**config.mk**
```make
export PLATFORM = ihp-sg13g2
export DESIGN_NAME = maze_port_arb
export DESIGN_NICKNAME = d
export VERILOG_FILES = /design/src/rtl/maze_pkg.sv /design/src/rtl/maze_rr_pick.sv /design/src/rtl/maze_port_arb.sv
export SDC_FILE = /design/constraint.sdc
export NUM_CORES = 1
export LEC_CHECK = 0
export ABC_AREA = 1
export BUFFER_PORTS_ARGS = -buffer_cell sg13g2_buf_2
export CAP_MARGIN = 20
export CORE_MARGIN = 20
export CORE_UTILIZATION = 54
export CTS_BUF_LIST = sg13g2_buf_4
export CTS_CLUSTER_SIZE = 4
export DETAILED_ROUTE_END_ITERATION = 10
export GPL_ROUTABILITY_DRIVEN = 0
export PLACE_DENSITY = 0.88
export SKIP_CTS_REPAIR_TIMING = 1
export SLEW_MARGIN = 20
export SYNTH_ARGS = -nofsm -noshare
export SYNTH_HDL_FRONTEND = slang
export SYNTH_SLANG_ARGS = --single-unit
```
**constraint.sdc**
```tcl
create_clock -name clk -period 2.2 [get_ports clk]
set_input_delay 0.11 -clock clk [delete_from_list [all_inputs] [get_ports clk]]
set_output_delay 0.11 -clock clk [all_outputs]
set_load 0.01 [all_outputs]
```
**src/rtl/maze_pkg.sv**
```systemverilog
// Shared MAZE mesh definitions: packet layout, link directions and common widths.
// Used by the port arbiter and by the test environment.
package maze_pkg;

    localparam int PKT_W = 23;
    localparam int IDX_W = 3;

    // Packet fields, MSB first: [22:21] type, [20] qos, [19:14] src, [13:8] tgt, [7:0] data.
    typedef struct packed {
        logic [1:0] ptype;
        logic       qos;
        logic [5:0] src;
        logic [5:0] tgt;
        logic [7:0] data;
    } pkt_t;

    typedef enum logic [2:0] {
        DIR_N = 3'd0,
        DIR_W = 3'd1,
        DIR_S = 3'd2,
        DIR_E = 3'd3,
        DIR_L = 3'd4
    } dir_e;

endpackage

```
**src/rtl/maze_rr_pick.sv**
```systemverilog
// Combinational masked round-robin picker: the first set request strictly after
// ptr wins, with the search wrapping from NREQ-1 back to 0.
module maze_rr_pick
    import maze_pkg::*;
#(
    parameter int NREQ = 5
) (
    input  logic [NREQ-1:0]  req,
    input  logic [IDX_W-1:0] ptr,
    output logic [NREQ-1:0]  grant,
    output logic [IDX_W-1:0] idx,
    output logic             any
);

    always_comb begin
        int cand;
        // NOTE: every output gets a default before the search loop; otherwise a
        // path with no match would infer a latch.
        grant = '0;
        idx   = '0;
        any   = 1'b0;
        cand  = 0;
        // Search from the farthest offset down, so the nearest candidate overwrites last.
        for (int off = NREQ; off >= 1; off--) begin
            cand = (int'(ptr) + off) % NREQ;
            if (req[cand]) begin
                grant       = '0;
                grant[cand] = 1'b1;
                idx         = IDX_W'(cand);
                any         = 1'b1;
            end
        end
    end

endmodule

```
**src/rtl/maze_port_arb.sv**
```systemverilog
// Output-port arbiter for one MAZE node link: QoS-aware round-robin with an age-based
// starvation escape, feeding a single valid/ready pipeline register.
module maze_port_arb
    import maze_pkg::*;
#(
    parameter int NREQ    = 5,
    parameter int PKT_W   = maze_pkg::PKT_W,
    parameter int AGE_MAX = 15,
    parameter int AGE_W   = 4
) (
    input  logic                  clk,
    input  logic                  rst_n,
    input  logic [NREQ-1:0]       req_vld,
    input  logic [NREQ*PKT_W-1:0] req_pkt,
    output logic [NREQ-1:0]       req_rdy,
    output logic                  out_vld,
    output logic [PKT_W-1:0]      out_pkt,
    output logic [IDX_W-1:0]      out_src,
    input  logic                  out_rdy,
    output logic [NREQ-1:0]       aged_flag
);

    localparam int QOS_BIT = PKT_W - 3;

    logic [AGE_W-1:0] wait_cnt [NREQ];
    logic [IDX_W-1:0] rr_ptr;
    logic [NREQ-1:0]  qos_vec;
    logic [NREQ-1:0]  cls2, cls1, cls0, sel_mask;
    logic [NREQ-1:0]  grant_oh;
    logic [IDX_W-1:0] grant_idx;
    logic             pick_any;
    logic             ld;
    logic             grant_fire;

    always_comb begin
        qos_vec = '0;
        for (int i = 0; i < NREQ; i++) begin
            qos_vec[i] = req_pkt[i*PKT_W + QOS_BIT];
        end
    end

    always_comb begin
        aged_flag = '0;
        for (int i = 0; i < NREQ; i++) begin
            aged_flag[i] = (wait_cnt[i] == AGE_W'(AGE_MAX));
        end
    end

    // Only the highest non-empty class reaches the picker; the pointer is shared.
    assign cls2     = aged_flag & req_vld;
    assign cls1     = req_vld & qos_vec;
    assign cls0     = req_vld & ~qos_vec;
    assign sel_mask = (|cls2) ? cls2 : ((|cls1) ? cls1 : cls0);

    maze_rr_pick #(
        .NREQ (NREQ)
    ) u_pick (
        .req   (sel_mask),
        .ptr   (rr_ptr),
        .grant (grant_oh),
        .idx   (grant_idx),
        .any   (pick_any)
    );

    assign ld         = !out_vld || out_rdy;
    assign grant_fire = ld && pick_any;
    assign req_rdy    = grant_fire ? grant_oh : '0;

    // NOTE: sequential state uses non-blocking assignments so every register samples
    // pre-edge values regardless of statement order.
    always_ff @(posedge clk or negedge rst_n) begin
        if (!rst_n) begin
            out_vld <= 1'b0;
            out_pkt <= '0;
            out_src <= '0;
            rr_ptr  <= IDX_W'(NREQ - 1);
        end else if (ld) begin
            out_vld <= grant_fire;
            if (grant_fire) begin
                out_pkt <= req_pkt[int'(grant_idx)*PKT_W +: PKT_W];
                out_src <= grant_idx;
                rr_ptr  <= grant_idx;
            end
        end
    end

    // NOTE: the wait counters are reset element by element; aged_flag is decoded from
    // them, so leaving this small array unreset would let X reach the grant logic.
    always_ff @(posedge clk or negedge rst_n) begin
        if (!rst_n) begin
            for (int i = 0; i < NREQ; i++) begin
                wait_cnt[i] <= '0;
            end
        end else begin
            for (int i = 0; i < NREQ; i++) begin
                if (!req_vld[i] || req_rdy[i]) begin
                    wait_cnt[i] <= '0;
                end else if (ld && (wait_cnt[i] != AGE_W'(AGE_MAX))) begin
                    wait_cnt[i] <= wait_cnt[i] + 1'b1;
                end
            end
        end
    end

endmodule
```
; ---- Word level (Yosys, flattened, before mapping)
; Cells that the tools add are included.
[classes]
addsub = 10
n_mul = 1
div_mod_pow = 5
n_lt_le_gt_ge = 10
eq_ne = 10
n_shift = 1
mux = 53
bitwise = 4
n_reduce_logical = 31
[ops]
columns = operator, n
row1 = $ge A32 B1 Y1 const B, 5
row2 = $lt A32 B5 Y1 const B, 5
row3 = $mod A32 B4 Y32 const B, 5
row4 = $shiftx A115 B9 Y23, 1
row5 = $mux W4, 10
row6 = $mux W5, 8
row7 = $add A4 B1 Y4 const B, 5
row8 = $eq A4 B4 Y1 const B, 5
row9 = $mux W1, 20
row10 = $ne A4 B4 Y1 const B, 5
row11 = $and A5 B5 Y5, 3
row12 = $bmux W1 S3, 5
row13 = $demux W1 S3, 5
row14 = $mux W3, 5
row15 = $logic_and A1 B1 Y1, 11
row16 = $reduce_bool A2 Y1, 5
row17 = $reduce_or A5 Y1, 2
row18 = $add A3 B2 Y4 const B, 2
row19 = $add A3 B3 Y4 const B, 2
row20 = $mul A3 B5 Y8 const B, 1
row21 = $logic_not A1 Y1, 6
row22 = $logic_or A1 B1 Y1, 6
row23 = $not A5 Y5, 1
row24 = $add A3 B1 Y4 const B, 1
row25 = $reduce_and A2 Y1, 1
[totals]
register_bits = 50
inputBits = 123
output_inout_bits = 37
word_cells = 134

; ---- Logic depth before layout (Yosys ltp)
; Gate-level depths: netlist of run 1.
[logic_depth]
word_depth = 16
ltp_mapped = 25
mapped_depth_nobuf = 23

; ---- Hierarchy
; From an unflattened synthesis of run 1, not the netlist that was laid out.
[unflattened]
cells_unflattened = 568
area_unflattened_um2 = 6835.8
[modules_own_cells]
columns = module, n_inst, cells_each, area_per_inst_um2, seq_area_each_um2
row1 = maze_port_arb, 1, 417, 5574.7, 2351.5
row2 = maze_rr_pick, 1, 151, 1261.0, 0.0

; ---- Worst setup path after synthesis of run 1
; Ideal clock, no wire load.
[synth_timing]
path_kind = register -> register
startpoint = register wait_cnt[8] (netlist name)
endpoint = register out_pkt[10]
setup_time_ns = 0.120
arrival_time_ns = 1.709
required_ns = 2.080
setup_slack_ns = 0.371
stages_incl_launch_ff = 24
n_path_buf = 3
synth_period_minus_slack_ns = 1.829
cell_sequence = dfrbpq_1 -> nand2_2 -> nor2b_2 -> nand3_1 -> nand3_1 -> nor2b_2 -> nand2_2 -> nand2_2 -> inv_2 -> a21oi_1 -> o21ai_1 -> a21o_1 -> nand2_1 -> buf_4 -> nor2_1 -> nand2_1 -> nand2_2 -> buf_4 -> buf_4 -> nand3_1 -> nand3_1 -> nand2_1 -> nand2_1 -> nand2_1
[synth_via]
elab_chain_cells = 14
word_cells_on_any_way = 33
classes_between = mul (1) / eq/ne (1) / shift (1) / mux (26) / bitwise (1) / reduce/logical (3)
[synth_rtl]
columns = element, line_no
row1 = from (decl), maze_port_arb.sv:25  ; logic [AGE_W-1:0] wait_cnt [NREQ];
row2 = "from (signal, indexed assignment)", maze_port_arb.sv:99  ; wait_cnt[i] <= wait_cnt[i] + 1'b1;
row3 = $eq A4 B4 Y1 (*), maze_port_arb.sv:45  ; aged_flag[i] = (wait_cnt[i] == AGE_W'(AGE_MAX));
row4 = $and A5 B5 Y5 (*), maze_port_arb.sv:50  ; assign cls2 = aged_flag & req_vld;
row5 = $reduce_or A5 Y1, maze_port_arb.sv:53  ; assign sel_mask = (|cls2) ? cls2 : ((|cls1) ? cls1 : cls0);
row6 = $mux W5 (*), maze_port_arb.sv:53
row7 = $bmux W1 S3, maze_rr_pick.sv:26  ; if (req[cand]) begin
row8 = $mux W1 (not written as such) (2 in series), maze_rr_pick.sv:26
row9 = $mux W3 / $mux W1 (equally long branches) (5 in series), maze_rr_pick.sv:26
row10 = $mul A3 B5 Y8 / $logic_and A1 B1 Y1 (equally long branches), "maze_port_arb.sv:80, maze_port_arb.sv:66"
row11 = $shiftx A115 B9 Y23 / $reduce_and A2 Y1 (equally long branches), n/a
row12 = to (signal assigned), maze_port_arb.sv:80  ; out_pkt <= req_pkt[int'(grant_idx)*PKT_W +: PKT_W];
row13 = to (decl), maze_port_arb.sv:17  ; output logic [PKT_W-1:0] out_pkt,
; Mark *: on every way between the ends. The rest lies on a longest branch, timed or not. The select of a mux whose other input is x is not followed.
; A chain may end at the register's enable or synchronous reset.

; ---- Final worst setup path of run 1
[layout_timing]
startpoint = register wait_cnt[12] (netlist name)
endpoint = register out_pkt[3]
; The elaborated chain is that of the path after synthesis.

==> metrics.csv, run 1 <==
metric;value;unit
Top FF cell, synth;dfrbpq_1;
worst-path maximum fanout;8;
Multi-input gate area;4170;µm²
Iter 0 DRT Violations;506;
largest cells by area after synthesis;dfrbpq_1 (32%), nand2_1 (14%), nand3_1 (14%);
end of the critical path;out_pkt[3]$_DFFE_PN0P_;
CTS tree;done;
share of layout cells above drive strength 1;0.339;
post-synthesis sequential area ratio;0.315;
fin nets;1022;
Slew Limit Fails;0;
# port buffers;159;
ANT nets after route;0;
Initial Utilization;0.561;
cts bufs inserted;9;
core outline area;13300;µm²
antenna violations before repair;0;
routed vias;5621;
critical path type;flop to flop;
Yosys top cell area share;0.315;
fillers;556;
DP Area;8910;µm²
setup ws final;-0.191;ns
Final Setup Violations;32;
most frequent cell after synthesis;nand2_1;
Die X;158;µm
Period minus WS final;2.39;ns
Final Hold Fails;0;
clk slew on worst S/H paths;0.05;ns
Bufs on Longest Clock Path;2;
CP startpoint;wait_cnt[12]$_DFFE_PN0P_;
Worst-Margin Slew;0.273;ns
reg2reg end;out_pkt[3]$_DFFE_PN0P_;
post-synth net total;772;
FF-to-FF Start;wait_cnt[12]$_DFFE_PN0P_;
FP Rows;30;
Hold Crit Class;primary input to flop;
n_diodes;0;
Initial DRT Pass Iterations;5;
Yosys reg bits;48;
TAP cells;0;
DRC Markers;0;
Yosys top cell by area;dfrbpq_1;
Worst slew margin;0.891;
grt ovf;0;
first-pass GRT wire length;31.0;mm
pins over their fanout limit;0;
Final Cycle Share;1.09;
largest net degree at the start of global routing;9;
Routed Wire Length;24.2;mm
Mapped Area;7460;µm²
status;finished with violations;
fin area;10300;µm²
failing checks;negative setup slack;
Skew-Pair Late Insertion Delay;0.24;ns
Post-Synthesis Cells;649;
Syn Area/Cell;11.5;µm²
Required @ worst endpoint;2.32;ns
reg2reg path depth;25;
Final HPWL DP;17.7;mm
startpoint types;flop;
H-tree levels;3;
DR WL/cell;27.0;µm
synth unique cells;29;
die height;158;µm
vias in the first global route;4837;
I/O Pins;160;
final design utilization;0.773;
CTS sink count;48;
WP data arrival;2.51;ns
f_max;0.418;GHz
reg-to-reg setup timing slack;-0.19;ns
RSZ-0062 raised after global routing;yes;
Max-cap violations;0;
Crit. End Element;flop;
Clk Tree Root Cell;buf_4;
drt via density;6.27;
Sequential Area;2370;µm²
Post-synth top cells;nand2_1 (144), nand3_1 (111), inv_1 (105);
GR Util All Layers;0.110;
die area;24800;µm²
Yosys warning count;1;
skew final;0.00914;ns
synth-to-layout area growth;37.6;%
## worst min path at each step
stage / start / to / slack [ns] / cells past startpoint
2_1_floorplan: rst_n / out_pkt[0]$_DFFE_PN0P_ / 0.21 / 0
3_3_place_gp: wait_cnt[15]$_DFFE_PN0P_ / wait_cnt[15]$_DFFE_PN0P_ / 0.28 / 2
3_5_place_dp: wait_cnt[11]$_DFFE_PN0P_ / wait_cnt[11]$_DFFE_PN0P_ / 0.29 / 2
4_1_cts: req_pkt[101] / out_pkt[9]$_DFFE_PN0P_ / 0.07 / 3
5_1_grt: req_vld[3] / wait_cnt[5]$_DFFE_PN0P_ / 0.04 / 3
6_report: req_vld[3] / wait_cnt[7]$_DFFE_PN0P_ / 0.06 / 3
## critical path, stage by stage, from the launching register on
cell and delay, ns:
dfrbpq_2 0.21, nand3_1 0.16, nor3_2 0.15, nor2_1 0.05
nor2b_2 0.12, nand2_2 0.05, nand2_2 0.08, inv_2 0.05
nand2b_1 0.07, nand3_1 0.06, nand3_1 0.12, nand2_2 0.06
nand2_2 0.13, buf_8 0.12, inv_8 0.03, nand2_2 0.05
nand2_2 0.04, nand2_2 0.10, buf_8 0.11, buf_16 0.08
buf_16 0.07, nand3_1 0.05, nand3_1 0.16, nand2_1 0.07
nand2_1 0.05, nand2_1 0.04
## metal layers
metal	global-route usage	wire [µm]	vias to the layer above
Metal1	-	-	2595
Metal2	0.265	11000	2517
Metal3	0.180	10100	487
Metal4	0.00656	3080	22
Metal5	0	76	-
## registers in the layout, summed over array words and instances, names as in the netlist
signal / cells
out_pkt: 23
out_src: 3
out_vld: 1
rr_ptr: 1
wait_cnt: 20
## cell usage in the layout (no fill, tap or decap), types with 5 or more instances in the layout
| master | n |
|---|---|
| buf_4 | 11 |
| nor3_2 | 5 |
| nand2_1 | 121 |
| o21ai_1 | 14 |
| nor3_1 | 5 |
| nand2_2 | 35 |
| inv_2 | 6 |
| a22oi_1 | 26 |
| nand2b_1 | 29 |
| nor2_2 | 15 |
| dfrbpq_2 | 8 |
| dfrbpq_1 | 40 |
| buf_8 | 25 |
| a21oi_2 | 7 |
| nand3_1 | 111 |
| buf_1 | 62 |
| buf_2 | 176 |
| a21oi_1 | 20 |
| xor2_1 | 5 |
| nor2_1 | 39 |
| buf_16 | 6 |
| nor2b_1 | 8 |
| inv_1 | 102 |
## stage by stage
stage	setup WS (ns)	TNS [ns]	hold WS, ns	instances
after floorplan	0.371	0	0.207	649
after global placement	0.00149	0	0.285	838
after detailed placement	-0.111	-2.46	0.292	838
after CTS	-0.246	-4.28	0.0656	847
after global routing	-0.325	-9.04	0.0402	897
final	-0.191	-2.98	0.0582	897
## cells by family (layout without fill, tap and decap cells)
| kind of cell | after synthesis | after routing | share of synthesized area |
|---|---|---|---|
| AO/OA/AOI/OAI | 73 | 73 | 0.0994 |
| AND/OR/NAND/NOR | 375 | 375 | 0.417 |
| XOR/XNOR | 8 | 8 | 0.0156 |
| buffers and inverters | 144 | 392 | 0.150 |
| flip-flops | 48 | 48 | 0.315 |
| multiplexers | 1 | 1 | 0.00243 |
## cell type report
type | count | share of cell area
sequential | 48 | 0.231
clock buffer | 9 | 0.0127
timing repair buffer | 271 | 0.286
inverter | 112 | 0.0640
multi-input combinational | 457 | 0.406
Power of run 1 is left out: the tool's default activity adds up to more than one toggle a clock period on the data nets, which glitch-free logic cannot reach.
==> inputs of run 2 (changes only) <==
- CORE_MARGIN: 20 -> 24
- CTS_CLUSTER_SIZE: 4 -> not set
==> metrics.csv, run 2 (synthesis results as in run 1) <==
metric;value;unit;change
FP Rows;30;;unchanged
CTS sink count;48;;unchanged
CP max-delay cell;dfrbpq_1;;
CP top delay family;simple AND/OR/NAND/NOR gates;;
drt via density;6.00;;-4.3%
Required @ worst endpoint;2.09;ns;-0.23 ns
setup ws final;-0.119;ns;+0.0718 ns
DRC Markers;0;;unchanged
largest net degree at the start of global routing;9;;unchanged
Final HPWL DP;18.7;mm;+5.8%
Worst slew margin;0.894;;+0.00309
Worst-Margin Slew;0.265;ns;-0.00775 ns
cts bufs inserted;9;;unchanged
CP bufs+invs;4;;-2
Routed Wire Length;23.4;mm;-3.5%
die area;27400;µm²;+10%
skew final;0.00790;ns;-0.00124 ns
vias in the first global route;4954;;+2.4%
critical path type;flop to primary output;;
n_diodes;0;;unchanged
Die X;166;µm;+5.1%
H-tree levels;3;;unchanged
Largest regs;out_pkt x23, wait_cnt x20, out_src x3;;
most common cell after layout, fill and taps aside;buf_2;;
TAP cells;0;;unchanged
CP max stage delay;0.21;ns;about the same
Sequential Area;2370;µm²;+0.23%
Multi-input gate area;4160;µm²;-0.30%
Slew Limit Fails;0;;unchanged
die height;166;µm;+5.1%
WP data arrival;2.21;ns;-0.30 ns
Final Setup Violations;43;;+34%
# port buffers;159;;unchanged
CTS tree;done;;
Max-cap violations;0;;unchanged
startpoint types;flop;;
DR WL/cell;26.0;µm;-3.6%
Clk Tree Root Cell;buf_4;;
worst-path maximum fanout;8;;unchanged
DRT Metal2 WL;11.2;mm;+1.8%
Initial Utilization;0.561;;unchanged
Crit. End Element;primary output;;
f_max;0.431;GHz;+3.1%
routed vias;5386;;-4.2%
Iter 0 DRT Violations;443;;-12%
Biggest register;out_pkt;;
I/O Pins;160;;unchanged
worst-path cell chain;nand3_1, nor3_2, nor2_2, nor2b_2, buf_1, a21oi_2, a21oi_1, o21ai_1, nand2b_1, nor2_2, inv_4, nor2_2, nand3_1, nand2_2, inv_4, o21ai_1, a21oi_2, buf_2;;
RSZ-0062 raised after global routing;yes;;
synth-to-layout area growth;33.6;%;
GR Util All Layers;0.106;;-0.00461
grt ovf;0;;unchanged
Period minus WS final;2.32;ns;-0.0718 ns
first-pass GRT wire length;33.0;mm;+6.7%
Skew-Pair Late Insertion Delay;0.24;ns;about the same
top routing layer used;Metal5;;
Hold Crit Class;primary input to flop;;
core outline area;13300;µm²;unchanged
Final Cycle Share;1.05;;-0.0326
failing checks;negative setup slack;;
most frequent cells in the layout;buf_2 (172), nand2_1 (135), nand3_1 (111);;
Initial DRT Pass Iterations;4;;-1
ANT nets after route;0;;unchanged
Bufs on Longest Clock Path;2;;unchanged
Largest register FFs;23;;unchanged
antenna violations before repair;0;;unchanged
clk slew on worst S/H paths;0.05;ns;about the same
total negative setup slack;-1.75;ns;+1.23 ns
share of layout cells above drive strength 1;0.327;;-0.0115
WL Metal4;2.17;mm;-30%
Metal3 routed WL;9.95;mm;-1.2%
status;finished with violations;;
pins over their fanout limit;0;;unchanged
fillers;603;;+8.5%
Final Hold Fails;0;;unchanged
Crit path top cell by count;nor2_2;;
fin nets;1023;;+0.098%
## run 2: changes by cell type in the layout (fill, tap and decap cells not counted), sizes merged
cell / delta
buf: +1
## run 2: path summary, 6_finish.rpt
kind	startpoint	to	slack, ns	cells past startpoint
min reg2reg	wait_cnt[15]$_DFFE_PN0P_	wait_cnt[15]$_DFFE_PN0P_	0.30	2
max in group asynchronous	rst_n	out_pkt[13]$_DFFE_PN0P_	1.54	3
max reg2reg	wait_cnt[13]$_DFFE_PN0P_	wait_cnt[2]$_DFFE_PN0P_	-0.08	18
min in group asynchronous	rst_n	wait_cnt[8]$_DFFE_PN0P_	0.10	1
min	req_pkt[102]	out_pkt[10]$_DFFE_PN0P_	0.07	3
max	wait_cnt[13]$_DFFE_PN0P_	req_rdy[0]	-0.12	18
## run 2: cell type report
class | count | share of cell area
Sequential cell | 48 | 0.238
Clock buffer | 9 | 0.0131
Timing Repair Buffer | 272 | 0.267
Multi-Input combinational cell | 457 | 0.417
Inverter | 112 | 0.0645
## run 2: worst reg2reg max path: stages (launching register included)
cell and delay (ns):
dfrbpq_1 0.21, nand3_1 0.15, nor3_2 0.15, nor2_2 0.06
nor2b_2 0.11, buf_1 0.09, a21oi_2 0.12, a21oi_1 0.11
o21ai_1 0.08, nand2b_1 0.11, nor2_2 0.10, inv_4 0.05
nor2_2 0.09, nand3_1 0.12, nand2_2 0.13, buf_2 0.13
buf_8 0.08, o21ai_1 0.14, nor3_2 0.12
## run 2: metrics by stage
step	instances	utilization	hold WS (ns)	worst slack, ns	instance area, µm²
finish	898	0.750	0.0694	-0.119	9960
global route	898	0.750	0.0507	-0.283	9960
CTS	846	0.682	0.0577	-0.230	9060
detailed placement	837	0.672	0.281	-0.106	8930
global placement	837	0.672	0.278	-0.00669	8930
floorplan	649	-	0.207	0.371	7460
## run 2: routing by layer
| layer | track usage | up-vias |
|---|---|---|
| Metal5 | 0 | - |
| Metal2 | 0.260 | 2403 |
| Metal3 | 0.169 | 376 |
| Metal1 | - | 2594 |
| Metal4 | 0.00370 | 13 |
Power of run 2 is left out for the same reason.
==> inputs of run 3 (changes only) <==
- CORE_UTILIZATION: 54 -> 50
- PLACE_DENSITY: 0.88 -> 0.83
==> metrics.csv, run 3 (synthesis results as in run 1) <==
metric;value;unit;change
Crit path top cell by count;nand2_2;;
CP top delay family;simple AND/OR/NAND/NOR gates;;
Biggest register;out_pkt;;
die height;170;µm;+2.8%
Initial Utilization;0.522;;-0.0395
H-tree levels;3;;unchanged
most frequent cells in the layout;buf_2 (177), nand2_1 (129), nand3_1 (111);;
reg2reg path depth;22;;+4
Worst-Margin Slew;0.244;ns;-0.0216 ns
worst-path maximum fanout;5;;-3
share of layout cells above drive strength 1;0.322;;-0.00585
core outline area;14300;µm²;+7.6%
Die X;170;µm;+2.8%
antenna violations before repair;0;;unchanged
DR WL/cell;25.4;µm;-2.6%
Hold Crit Class;primary input to flop;;
vias in the first global route;4928;;-0.52%
die area;28900;µm²;+5.6%
Routed Wire Length;23.0;mm;-1.8%
fin nets;1030;;+0.68%
Period minus WS final;2.25;ns;-0.0716 ns
Bufs on Longest Clock Path;2;;unchanged
total negative setup slack;-0.198;ns;+1.56 ns
Required @ worst endpoint;2.09;ns;about the same
WP data arrival;2.14;ns;-0.07 ns
clk slew on worst S/H paths;0.05;ns;about the same
f_max;0.445;GHz;+3.2%
Slew Limit Fails;0;;unchanged
Largest register FFs;23;;unchanged
GR Util All Layers;0.0960;;-0.00977
drt via density;5.84;;-2.7%
final hold slack;0.0804;ns;+0.0110 ns
Iter 0 DRT Violations;290;;-35%
Crit. End Element;primary output;;
Hold Path Depth;3;;unchanged
worst-path cell chain;nand3_1, nor3_2, nor2_1, nor2b_2, nand2_2, nand2_2, nand2_2, and2_2, nand3_1, nand2_2, inv_4, nor2_2, nand2_1, nand3_1, nand2_1, a221oi_1, buf_1, buf_2;;
CP bufs+invs;3;;-1
reg-to-reg setup timing slack;-0.04;ns;+0.04 ns
CTS tree;done;;
reg2reg end;out_pkt[1]$_DFFE_PN0P_;;
status;finished with violations;;
setup ws final;-0.0477;ns;+0.0716 ns
Largest regs;out_pkt x23, wait_cnt x20, out_src x3;;
critical path type;flop to primary output;;
ANT nets after route;0;;unchanged
grt ovf;0;;unchanged
most common cell after layout, fill and taps aside;buf_2;;
startpoint types;flop;;
routed vias;5283;;-1.9%
synth-to-layout area growth;36.0;%;
largest net degree at the start of global routing;9;;unchanged
Skew-Pair Late Insertion Delay;0.22;ns;-0.02 ns
FF-to-FF Start;wait_cnt[12]$_DFFE_PN0P_;;
Max-cap violations;0;;unchanged
Worst slew margin;0.903;;+0.00862
Hold EP;out_pkt[14]$_DFFE_PN0P_;;
RSZ-0062 raised after global routing;yes;;
Initial DRT Pass Iterations;5;;+1
cts bufs inserted;9;;unchanged
Final HPWL DP;18.1;mm;-3.0%
pre-CTS setup slack;0.00353;ns;+0.110 ns
Final Cycle Share;1.02;;-0.0325
DRC Markers;0;;unchanged
failing checks;negative setup slack;;
skew final;0.00812;ns;+0.000221 ns
n_diodes;0;;unchanged
CP max-delay cell;a221oi_1;;
CP startpoint;wait_cnt[12]$_DFFE_PN0P_;;
FP Rows;31;;+3.3%
CP max stage delay;0.24;ns;+0.03 ns
CTS sink count;48;;unchanged
TAP cells;0;;unchanged
first-pass GRT wire length;32.0;mm;-3.2%
I/O Pins;160;;unchanged
hold_sp;req_pkt[106];;
# port buffers;159;;unchanged
fillers;687;;+14%
pins over their fanout limit;0;;unchanged
Final Hold Fails;0;;unchanged
Clk Tree Root Cell;buf_4;;
Final Setup Violations;10;;-77%
## run 3: changes by cell type in the layout (fill, tap and decap cells not counted), sizes merged
| cell | before | now |
|---|---|---|
| buf | 281 | 288 |
## run 3: final cells by class
class | instances | area (µm²) | area share
inverters | 112 | 653 | 0.0644
flip-flops and latches | 48 | 2370 | 0.234
multi-input cells | 457 | 4130 | 0.407
repair buffers | 279 | 2860 | 0.282
clock buffers | 9 | 131 | 0.0129
## run 3: worst reg2reg max path: stages (launching register included)
cell	delay, ns
dfrbpq_2	0.19
nand3_1	0.15
nor3_2	0.14
nor2_1	0.06
nor2b_2	0.11
nand2_2	0.05
nand2_2	0.08
inv_2	0.04
nand2b_1	0.06
nand3_1	0.06
nand3_1	0.13
nand2_2	0.07
nand2_2	0.06
buf_8	0.10
nor2_2	0.07
nand3_1	0.10
nand2_2	0.13
nor2_2	0.11
buf_8	0.10
buf_1	0.07
buf_2	0.08
a22oi_1	0.08
nand2_1	0.06
## run 3: worst max-delay path by stage
| stage | to | slack, ns | depth (start not counted) |
|---|---|---|---|
| CTS | req_rdy[1] | -0.12 | 17 |
| finish | req_rdy[2] | -0.05 | 18 |
| global placement | out_pkt[1]$_DFFE_PN0P_ | 0.05 | 22 |
| detailed placement | out_pkt[16]$_DFFE_PN0P_ | 0.004 | 24 |
| global route | req_rdy[2] | -0.22 | 19 |
| floorplan | out_pkt[10]$_DFFE_PN0P_ | 0.37 | 23 |
## run 3: metrics by stage
stage	instances	area [µm²]	util
finish	905	10100	0.710
detailed placement	843	8980	0.629
global placement	843	8980	0.629
CTS	852	9120	0.638
floorplan	649	7460	-
global route	905	10100	0.710
## run 3: routing by layer
metal,routed length (µm),global-route usage,up-vias
Metal1,-,-,2612
Metal3,10100,0.157,294
Metal4,1490,0.000780,0
Metal2,11400,0.234,2377
Metal5,0,0,-
Power of run 3 is left out for the same reason.
